File: src/rtl/seq_addsub.sv
// seq_addsub: multi-cycle ripple adder/subtractor, CHUNK bits per clock.
// Carry is registered between chunks; start/busy/done handshake.
`timescale 1ns/1ps
module seq_addsub #(
   parameter int WIDTH = 25,
   parameter int CHUNK = 5
) (
   input  logic             clk,
   input  logic             rst_n,
   input  logic             start,
   input  logic             sub,
   input  logic [WIDTH-1:0] in1,
   input  logic [WIDTH-1:0] in2,
   input  logic             cin,
   output logic             busy,
   output logic             done,
   output logic [WIDTH-1:0] S,
   output logic             Cout,
   output logic             ovf
);

   localparam int N  = (WIDTH + CHUNK - 1) / CHUNK;
   localparam int NP = N * CHUNK;
   localparam int IW = (N > 1) ? $clog2(N) : 1;

   typedef enum logic {IDLE, RUN} state_t;

   state_t            r_state, w_next;
   logic [1:0]        r_rst_sync;
   logic              w_rst_n;
   logic [NP-1:0]     r_a, r_b, r_res;
   logic [NP-1:0]     w_in1x, w_bx, w_res_nxt;
   logic [IW-1:0]     r_idx;
   logic              r_c;
   logic [CHUNK-1:0]  w_sum;
   logic              w_c, w_cmsb, w_last, w_accept;
   logic [WIDTH-1:0]  r_S;
   logic              r_Cout, r_ovf, r_done;
   int                w_base;

   // Async assert, clock-synchronised release of the internal reset
   always_ff @(posedge clk or negedge rst_n) begin
      if (!rst_n) r_rst_sync <= '0;
      else        r_rst_sync <= {r_rst_sync[0], 1'b1};
   end
   assign w_rst_n = r_rst_sync[1];

   assign w_accept = (r_state == IDLE) && start;
   assign w_last   = (r_state == RUN) && (r_idx == IW'(N - 1));

   always_ff @(posedge clk or negedge w_rst_n) begin
      if (!w_rst_n) r_state <= IDLE;
      else          r_state <= w_next;
   end

   always_comb begin
      w_next = r_state;
      unique case (r_state)
         IDLE:    if (start)  w_next = RUN;
         RUN:     if (w_last) w_next = IDLE;
         default: w_next = IDLE;
      endcase
   end

   always_comb begin
      w_in1x = '0;
      w_bx   = '0;
      w_in1x[WIDTH-1:0] = in1;
      w_bx[WIDTH-1:0]   = sub ? ~in2 : in2;
   end

   // One chunk of ripple; bits past WIDTH-1 leave the carry untouched
   always_comb begin
      w_c    = r_c;
      w_cmsb = 1'b0;
      w_sum  = '0;
      w_base = int'(r_idx) * CHUNK;
      for (int j = 0; j < CHUNK; j++) begin
         if (w_base + j < WIDTH) begin
            if (w_base + j == WIDTH - 1) w_cmsb = w_c;
            w_sum[j] = r_a[j] ^ r_b[j] ^ w_c;
            w_c = (r_a[j] & r_b[j]) | (w_c & (r_a[j] ^ r_b[j]));
         end
      end
   end

   always_comb begin
      w_res_nxt = r_res;
      for (int k = 0; k < N; k++) begin
         if (r_idx == IW'(k)) w_res_nxt[k*CHUNK +: CHUNK] = w_sum;
      end
   end

   always_ff @(posedge clk or negedge w_rst_n) begin
      if (!w_rst_n) begin
         r_a    <= '0;
         r_b    <= '0;
         r_res  <= '0;
         r_idx  <= '0;
         r_c    <= 1'b0;
         r_S    <= '0;
         r_Cout <= 1'b0;
         r_ovf  <= 1'b0;
         r_done <= 1'b0;
      end else begin
         r_done <= 1'b0;
         unique case (1'b1)
            w_accept: begin
               r_a   <= w_in1x;
               r_b   <= w_bx;
               r_c   <= sub ? 1'b1 : cin;
               r_idx <= '0;
            end
            (r_state == RUN): begin
               r_a   <= r_a >> CHUNK;
               r_b   <= r_b >> CHUNK;
               r_c   <= w_c;
               r_res <= w_res_nxt;
               r_idx <= r_idx + 1'b1;
               if (w_last) begin
                  r_S    <= w_res_nxt[WIDTH-1:0];
                  r_Cout <= w_c;
                  r_ovf  <= w_cmsb ^ w_c;
                  r_done <= 1'b1;
               end
            end
            default: ;
         endcase
      end
   end

   assign busy = (r_state == RUN);
   assign done = r_done;
   assign S    = r_S;
   assign Cout = r_Cout;
   assign ovf  = r_ovf;

endmodule

File: config.mk
export PLATFORM = ihp-sg13g2
export DESIGN_NAME = seq_addsub
export DESIGN_NICKNAME = d
export VERILOG_FILES = /design/src/rtl/seq_addsub.sv
export SDC_FILE = /design/constraint.sdc
export NUM_CORES = 1
export LEC_CHECK = 0
export ABC_CLOCK_PERIOD_IN_PS = 2200
export BUFFER_PORTS_ARGS = -buffer_cell sg13g2_buf_2
export CORE_MARGIN = 20
export CORE_UTILIZATION = 45
export CTS_BUF_LIST = sg13g2_buf_8
export CTS_CLUSTER_SIZE = 8
export DETAILED_ROUTE_END_ITERATION = 6
export HOLD_SLACK_MARGIN = 0.12
export PLACE_DENSITY_LB_ADDON = 0.05
export SLEW_MARGIN = 20
export SYNTH_ARGS = -nofsm -noshare
export SYNTH_HDL_FRONTEND = slang
export SYNTH_SLANG_ARGS = --single-unit
File: constraint.sdc
create_clock -name clk -period 2.2 [get_ports clk]
set_input_delay 0.11 -clock clk [delete_from_list [all_inputs] [get_ports clk]]
set_output_delay 0.11 -clock clk [all_outputs]
set_load 0.005 [all_outputs]
==> run_results.csv, run 1 <==
group,metric,value,unit
die,core_area,0.0212,mm2
sta,min_period_over_period,71.0,%
routing,drc,0,
die,die_y,188,um
power_and_ir_drop,leakage,681,nW
routing,ant_nets,0,
clock_tree,clk_latency,0.23,ns
critical_path,path_cells,"o21ai_1 -> buf_1 -> o21ai_1 -> a21o_1 -> nand3_1 -> mux2_1 -> xnor2_1 -> mux2_1",
status,status,"finished with violations",
logic_synthesis,syn-cell-area,0.00986,mm2
routing,wl_metal2,9360,um
logic_synthesis,netlist-cell-type-count,31,
logic_synthesis,synthFlopType,"dfrbpq_1",
routing,wire_per_inst,23.8,um
die,start_util,46.4,%
sta,holdWs,0.163,ns
finish,finalNetCount,764,
sta,fmax,640,MHz
sta,hold_viol_final,0,
global_route,grt_max_degree,17,
die,die_w,188,um
clock_tree,cts_made_buffers,17,
critical_path,r2r_setup_slack,0.64,ns
sta,finClkSkew,0.0118,ns
status,violations,"fanout limit",
power_and_ir_drop,p_per_area,586,mW/mm2
clock_tree,cts_buffer_depth,2,
critical_path,critical_path.max_stage_delay,0.25,ns
job,drv_cap,0,
clock_tree,cts_tree,"built",
global_route,grt_pass1_wl,27400,um
hold_path,hold_path_class,"in -> reg",
routing,route.metal3.wl,7500,um
critical_path,end_kind,"flop",
die,die_area,0.0354,mm2
logic_synthesis,syn_area_per_cell,17.6,um2
power_and_ir_drop,total_power,0.00668,W
sta,drv_fanout,1,
critical_path,path_class,"reg -> reg",
critical_path,cp-start-kind,"flop",
place,gp_congestion,0.531,
power_and_ir_drop,p_int,0.00507,W
critical_path,worstPathMaxFanout,8,
global_route,grt_usage,6.59,%
sta,fin_crit,1.56,ns
routing,drtIter0Drc,185,
sta,slew_violations,0,
power_and_ir_drop,clockPowerShare,15.5,%
die,taps,0,
global_route,overflow,0,
power_and_ir_drop,switching_share,24.1,%
logic_synthesis,syn-num-nets,616,
clock_tree,clk_pin_slew_worst_paths,0.03,ns
clock_tree,cts_resized,0,
place,port_buffers,83,
routing,wirelength,17000,um
routing,num_vias,4105,
logic_synthesis,yosysWarnings,1,
critical_path,worstPathArrival,1.67,ns
power_and_ir_drop,switchingPower,0.00161,W
power_and_ir_drop,p_comb_share,26.8,%
finish,area_delta_synth_final,15.6,%
sta,worst-slew-pin-transition,0.292,ns
critical_path,critPathBufInv,1,
logic_synthesis,ys_ff_latch,105,
routing,metal4_length,162,um
critical_path,worstPathRequired,2.31,ns
routing,avgViaCountPerCell,5.75,
power_and_ir_drop,pwr-share-seq,57.7,%
critical_path,critPathTopFamily,"compound AO/OA/AOI/OAI gates",
clock_tree,clock_sinks,105,
finish,drive_gt1_share,15.4,%
clock_tree,cts_root_buf,"buf_8",
critical_path,slowest_stage,"dfrbpq_1",
global_route,grt_pass1_vias,4348,
routing,dr.pass1.iters,4,
sta,setup_viol,0,
sta,finalSetupTns,0,ns
finish,diodes,0,
die,rows,38,
finish,final_util,53.7,%
sta,slew-limit-headroom,88.4,%
logic_synthesis,synthCells,561,
routing,topRoutingLayerUsed,"Metal4",
sta,rsz0062_at_grt,"no",
place,dp_hpwl,13100,um
die,io_pins,84,
clock_tree,cts_max_level,4,
global_route,antenna_found_initial,0,
power_and_ir_drop,peakVddDrop,5.19,mV
logic_synthesis,seq_area_frac_synth,52.2,%
synthesized netlist by cell type, types with 6 or more instances:
| cell | count | area share (%) |
|---|---|---|
| nand2_1 | 92 | 6.8 |
| a21o_1 | 10 | 1.3 |
| xnor2_1 | 35 | 5.2 |
| nor3_1 | 11 | 1.0 |
| o21ai_1 | 84 | 7.7 |
| a21oi_1 | 31 | 2.9 |
| dfrbpq_1 | 105 | 52 |
| mux2_1 | 40 | 7.4 |
| buf_4 | 6 | 0.88 |
| buf_1 | 37 | 2.7 |
| and2_1 | 6 | 0.55 |
| nand3_1 | 8 | 0.74 |
| nor2b_1 | 24 | 2.2 |
| nand2b_1 | 15 | 1.4 |
| buf_8 | 7 | 1.7 |
| nor2_1 | 19 | 1.4 |
cell usage in the layout, fill, tap and decap left out, drive strengths merged:
cell,instances
a22oi,3
mux2,40
a221oi,4
xnor2,35
nand2b,16
o21ai,84
nor2b,25
nor2,20
inv,13
nor4,4
xor2,3
a21oi,31
tiehi,1
a21o,11
dfrbpq,105
dlygate4sd3,27
or2,2
and2,6
nand3,8
buf,171
nand2,94
nor3,11
sequential cells by signal, summed over array words and instances (netlist names):
signal	count
done	1
S	25
r_c	1
ovf	1
busy	1
Cout	1
r_rst_sync	2
r_res	20
r_b	25
r_a	25
r_idx	3
routing by layer:
metal	global-route usage, %	vias to the layer above
Metal1	-	2260
Metal2	16.4	1804
Metal3	10.6	41
Metal4	0	0
Metal5	0	-
power by group through the flow:
stage	Sequential [W]	Clock [W]	Combinational, W
6_report	0.00386	0.00104	0.00179
5_1_grt	0.00393	0.00113	0.00200
4_1_cts	0.00387	0.00107	0.00181
3_5_place_dp	0.00390	0	0.00177
3_3_place_gp	0.00389	0	0.00174
2_1_floorplan	0.00380	0	0.00150
stage by stage:
step	worst slack [ns]	instances	cell area (um2)
floorplan	0.0804	561	9860
global placement	0.730	663	10500
detailed placement	0.668	663	10500
CTS	0.654	714	11400
global route	0.524	714	11400
finish	0.638	714	11400
cell type report:
class,instances,area (um2)
Multi-Input combinational cell,397,4060
Sequential cell,105,5140
Timing Repair Buffer,181,1710
Clock inverter,7,38.1
Clock buffer,17,401
Inverter,6,36.3
Fill cell,1179,9840
Tie cell,1,7.26
what timing repair did:
| item | in CTS | in global routing |
|---|---|---|
| hold buffers | 27 | 0 |
| hold endpoints to repair | 27 | 0 |
| setup buffers | 0 | 0 |
worst register-to-register path: stages, from the launching register on:
cell	delay [ns]
dfrbpq_1	0.25
o21ai_1	0.09
buf_1	0.15
o21ai_1	0.22
a21o_1	0.17
nand3_1	0.10
mux2_1	0.14
xnor2_1	0.19
mux2_1	0.14
logic make-up (layout without fill, tap and decap cells):
logic type / Yosys count / in the layout / synth area share [%]
buf+inv: 58 / 211 / 6.57
simple gates: 186 / 186 / 15.3
flops: 105 / 105 / 52.2
other cells: 1 / 1 / 0.0736
xor+xnor: 38 / 38 / 5.59
compound gates: 133 / 133 / 12.9
mux: 40 / 40 / 7.36
path summary, 6_finish.rpt:
path                               startpoint       endpoint  cells after the start
worst min register to register  r_rst_sync[0]  r_rst_sync[1]                      0
worst max register to register       r_idx[2]      r_res[18]                      8
max in group asynchronous       r_rst_sync[1]           S[4]                      3
min in group asynchronous               rst_n  r_rst_sync[0]                      2
worst min-delay path                    start        r_a[19]                      3
worst max-delay path                 r_idx[2]      r_res[18]                      8
Note: power is estimated with default switching activity, not from simulation.
==> inputs of run 2 (changes only) <==
Settings changed: ABC_CLOCK_PERIOD_IN_PS 2200 to 1620.
Clock period 2.2 ns to 1.62 ns, I/O delays scaled along.
==> run 2 against run 1 <==
The flow still finishes with violations (fanout limit); clock power rose by 34%; via count hardly changed; first-iteration DRC count down 14%; utilization is 0.051 points lower; critical endpoint is now r_res[3].
==> run_results.csv, run 2 (same netlist as run 1, synthesis figures left out) <==
group,metric,value,unit
critical_path,path_class,"reg -> reg",
critical_path,critPathBufInv,0,
critical_path,r2r_start,"r_idx[2]",
sta,finalSetupTns,0,ns
sta,fin_crit,1.49,ns
routing,num_vias,4109,
hold_path,hold_path_class,"in -> reg",
place,gp_congestion,0.531,
critical_path,worstPathMaxFanout,7,
global_route,grt_pass1_vias,4329,
global_route,overflow,0,
sta,fmax,671,MHz
critical_path,critPathTopFamily,"compound AO/OA/AOI/OAI gates",
critical_path,critPathCapture,"r_res[3]",
clock_tree,cts_tree,"built",
critical_path,r2r_setup_slack,0.13,ns
routing,avgViaCountPerCell,5.76,
sta,drv_fanout,1,
clock_tree,cts_resized,0,
sta,slew-limit-headroom,88.3,%
critical_path,worstPathArrival,1.60,ns
status,violations,"fanout limit",
power_and_ir_drop,peakVddDrop,7.23,mV
sta,worst-slew-pin-transition,0.294,ns
critical_path,worstPathRequired,1.73,ns
clock_tree,clock_sinks,105,
finish,drive_gt1_share,15.8,%
routing,drc,0,
sta,slew_violations,0,
sta,min_period_over_period,92.0,%
place,port_buffers,83,
status,status,"finished with violations",
critical_path,slowest_stage,"dfrbpq_1",
finish,final_common_cell,"dfrbpq_1",
routing,ant_nets,0,
critical_path,reg2reg_depth,7,
critical_path,cp-start-kind,"flop",
power_and_ir_drop,p_per_area,794,mW/mm2
die,rows,38,
die,io_pins,84,
sta,setup_viol,0,
routing,dr.pass1.iters,4,
finish,final_util,53.6,%
finish,area_delta_synth_final,15.5,%
clock_tree,clk_latency,0.23,ns
critical_path,reg2reg_to,"r_res[3]",
clock_tree,cts_max_level,4,
die,taps,0,
finish,finalNetCount,763,
critical_path,end_kind,"flop",
place,dp.cells,663,
sta,finClkSkew,0.00350,ns
die,start_util,46.4,%
finish,stdcell_count,713,
critical_path,path_depth,7,
global_route,antenna_found_initial,0,
critical_path,path_cells,"o21ai_1 -> o21ai_1 -> a21o_1 -> nand3_1 -> mux2_1 -> xnor2_1 -> mux2_1",
clock_tree,cts_root_buf,"buf_8",
routing,drtIter0Drc,160,
routing,wire_per_inst,24.2,um
place,dp_hpwl,13200,um
die,die_y,188,um
power_and_ir_drop,leakage,683,nW
routing,wirelength,17300,um
global_route,grt_max_degree,17,
die,die_area,0.0354,mm2
clock_tree,cts_buffer_depth,2,
critical_path,critical_path.max_stage_delay,0.26,ns
power_and_ir_drop,total_power,0.00905,W
finish,diodes,0,
clock_tree,cts_made_buffers,17,
finish,layout_common_cells,"dfrbpq_1 (104), nand2_1 (92), buf_2 (86)",
job,drv_cap,0,
die,die_w,188,um
global_route,grt_usage,6.63,%
clock_tree,clk_pin_slew_worst_paths,0.03,ns
sta,rsz0062_at_grt,"no",
sta,hold_viol_final,0,
critical_path,crit_path_start,"r_idx[2]",
die,core_area,0.0212,mm2
global_route,grt_pass1_wl,27400,um
## run 2: changes by cell type in the layout (fill, tap and decap cells not counted)
cell,before,now
buf_2,84,86
dfrbpq_2,0,1
dlygate4sd3_1,27,26
buf_1,70,68
dfrbpq_1,105,104
## run 2: per-stage QoR
step / setup WS [ns] / hold slack [ns] / area, um2
global route: 0.00264 / 0.138 / 11400
CTS: 0.119 / 0.121 / 11400
floorplan: 0.186 / 0.178 / 9860
global placement: 0.236 / 0.184 / 10500
detailed placement: 0.133 / 0.184 / 10500
finish: 0.129 / 0.135 / 11400
## run 2: how the worst min path moves through the flow
stage                       start             to  slack, ns  cells past startpoint
global placement    r_rst_sync[0]  r_rst_sync[1]       0.18                      0
detailed placement  r_rst_sync[0]  r_rst_sync[1]       0.18                      0
global route              in2[24]        r_b[24]       0.14                      5
CTS                         start        r_a[24]       0.12                      3
floorplan                   rst_n  r_rst_sync[0]       0.18                      0
finish                    in2[21]        r_b[21]       0.14                      5
## run 2: worst reg2reg max path: stages, from the launching register on
cell      delay (ns)
dfrbpq_1        0.26
o21ai_1         0.15
o21ai_1         0.22
a21o_1          0.17
nand3_1         0.11
mux2_1          0.14
xnor2_1         0.19
mux2_1          0.14
## run 2: power by group
part / switching [W] / internal (W)
Sequential: 0.000398 / 0.00486
Combinational: 0.00115 / 0.00125
Clock: 0.000616 / 0.000778
## run 2: repair_timing
action,4_1_cts,5_1_grt
hold buffers,26,0
hold endpoints to repair,27,0
setup buffers,0,0
## run 2: layout make-up
type	instances	area, um2
repair buffers	180	1700
multi-input cells	397	4060
clock inverters	7	38.1
clock buffers	17	401
fillers	1180	9850
flip-flops and latches	105	5150
inverters	6	36.3
tie cells	1	7.26
## run 2: routing by layer
layer   global-route usage, %  vias up  wire, um  part of all wire (%)
Metal5                      0        -         0                     0
Metal4                      0        0       141                  0.82
Metal3                   10.7       30      7760                    45
Metal2                   16.4     1824      9370                    54
Metal1                      -     2255         -                     -
==> inputs of run 3 (changes only) <==
Settings changed: CORE_MARGIN 20 to unset.
==> run 3 against run 2 <==
The flow still finishes with violations (fanout limit); total power increased by 1.2%; flip-flop and latch count unchanged; register-to-register slack about the same; first-iteration DRC count increased by 54%; die area decreased by 5.2%; non-clock buffer count increased by 13; design area increased by 1.6%; critical path depth increased by 1; critical path type unchanged; largest cell class unchanged; highest routed layer unchanged.
==> run_results.csv, run 3 (same netlist as run 1, synthesis figures left out) <==
group,metric,value,unit
routing,avgViaCountPerCell,5.76,
place,port_buffers,83,
sta,slew_violations,0,
finish,final_common_cell,"dfrbpq_1",
routing,wire_per_inst,23.5,um
die,io_pins,84,
clock_tree,cts_tree,"built",
routing,wirelength,17300,um
sta,hold_viol_final,0,
place,gp_congestion,0.502,
die,start_util,46.6,%
global_route,grt_usage,7.08,%
sta,rsz0062_at_grt,"no",
die,rows,38,
critical_path,r2r_start,"r_idx[1]",
clock_tree,cts_made_buffers,17,
routing,wl_metal2,9260,um
sta,finClkSkew,0.00533,ns
die,die_y,183,um
hold_path,hold_path_class,"in -> reg",
clock_tree,clock_sinks,105,
routing,num_vias,4228,
clock_tree,clk_pin_slew_worst_paths,0.04,ns
status,status,"finished with violations",
critical_path,worstPathArrival,1.60,ns
clock_tree,cts_max_level,4,
routing,metal4_length,368,um
power_and_ir_drop,p_comb_share,26.8,%
critical_path,reg2reg_depth,8,
hold_path,whs_path_depth,5,
job,drv_cap,0,
finish,layout_common_cells,"dfrbpq_1 (103), nand2_1 (92), buf_2 (87)",
critical_path,worstPathMaxFanout,7,
die,die_area,0.0335,mm2
clock_tree,clk_latency,0.24,ns
power_and_ir_drop,clockPowerShare,15.9,%
critical_path,critPathCapture,"r_res[3]",
finish,stdcell_count,734,
finish,diodes,0,
critical_path,path_class,"reg -> reg",
routing,dr.pass1.iters,4,
finish,area_delta_synth_final,17.4,%
place,dp.cells,667,
critical_path,worstPathRequired,1.74,ns
power_and_ir_drop,switching_share,24.2,%
critical_path,crit_path_start,"r_idx[1]",
die,taps,0,
place,dp_hpwl,13200,um
die,core_area,0.0212,mm2
status,violations,"fanout limit",
routing,route.metal3.wl,7630,um
critical_path,reg2reg_to,"r_res[3]",
power_and_ir_drop,p_int,0.00694,W
power_and_ir_drop,peakVddDrop,11.0,mV
global_route,overflow,0,
sta,worst-slew-pin-transition,0.287,ns
power_and_ir_drop,switchingPower,0.00222,W
global_route,grt_pass1_wl,27300,um
critical_path,cp-start-kind,"flop",
finish,drive_gt1_share,15.7,%
global_route,grt_pass1_vias,4330,
sta,slew-limit-headroom,88.5,%
sta,setup_viol,0,
power_and_ir_drop,pwr-share-seq,57.4,%
finish,finalNetCount,776,
global_route,antenna_found_initial,0,
clock_tree,cts_root_buf,"buf_8",
power_and_ir_drop,p_per_area,791,mW/mm2
critical_path,end_kind,"flop",
global_route,grt_max_degree,17,
routing,ant_nets,0,
sta,finalSetupTns,0,ns
die,die_w,183,um
sta,min_period_over_period,91.5,%
finish,nFillCells,1192,
sta,drv_fanout,1,
routing,drc,0,
sta,fmax,675,MHz
sta,fin_crit,1.48,ns
routing,drtIter0Drc,246,
critical_path,r2r_setup_slack,0.14,ns
power_and_ir_drop,leakage,664,nW
clock_tree,cts_buffer_depth,2,
-- run 3: cell count changes in the layout (fill, tap and decap cells not counted) --
cell / change
inv_1: +8
buf_1: +7
dlygate4sd3_1: +5
buf_2: +1
dfrbpq_1: -1
dfrbpq_2: +1
-- run 3: worst max-delay path, stage by stage (launching register included) --
cell and delay, ns:
dfrbpq_2 0.21, o21ai_1 0.25, a21o_2 0.20, a21o_1 0.13
nand3_1 0.12, mux2_1 0.14, xnor2_1 0.09, buf_2 0.10
mux2_1 0.11
-- run 3: stage by stage --
stage          util [%]  instance area, um2  total power (W)  worst slack [ns]  hold WS [ns]
2_1_floorplan         -                9860          0.00719             0.186         0.178
3_3_place_gp       49.9               10600          0.00764             0.177         0.185
3_5_place_dp       49.9               10600          0.00771             0.107         0.184
4_1_cts            54.5               11500          0.00922            0.0946         0.121
5_1_grt            54.7               11600          0.00967            0.0247         0.136
6_report           54.7               11600          0.00916             0.138         0.132
-- run 3: power groups by stage --
stage	clock, W	sequential (W)	combinational [W]
after CTS	0.00149	0.00528	0.00246
after floorplan	0	0.00515	0.00203
after global placement	0	0.00530	0.00235
after detailed placement	0	0.00531	0.00240
after global routing	0.00158	0.00535	0.00274
final	0.00145	0.00525	0.00245
-- run 3: timing repair --
action	CTS	global route
hold buffers	31	0
setup buffers	0	4
endpoints found under the setup margin	0	5
hold endpoints to repair	30	0
gates resized for setup	0	1
-- run 3: routing by layer --
metal   vias up  share of wire (%)  global-route usage, %
Metal4        0                2.1                      0
Metal3       62                 44                   11.3
Metal2     1870                 54                   17.7
Metal5        -                  0                      0
Metal1     2296                  -                      -
-- run 3: area by class of cell --
| class | instances | area (um2) | area share (%) |
|---|---|---|---|
| Sequential cell | 105 | 5150 | 44.5 |
| Multi-Input combinational cell | 397 | 4060 | 35.1 |
| Timing Repair Buffer | 193 | 1840 | 15.9 |
| Clock buffer | 17 | 401 | 3.46 |
| Clock inverter | 15 | 81.6 | 0.705 |
| Inverter | 6 | 36.3 | 0.313 |
| Tie cell | 1 | 7.26 | 0.0627 |
-- run 3: worst min-delay path by stage --
| stage | slack, ns | from | endpoint |
|---|---|---|---|
| finish | 0.13 | in2[20] | r_b[20] |
| global route | 0.14 | in2[23] | r_b[23] |
| CTS | 0.12 | in2[20] | r_b[20] |
| detailed placement | 0.18 | r_rst_sync[0] | r_rst_sync[1] |
| global placement | 0.19 | r_rst_sync[0] | r_rst_sync[1] |
| floorplan | 0.18 | rst_n | r_rst_sync[0] |
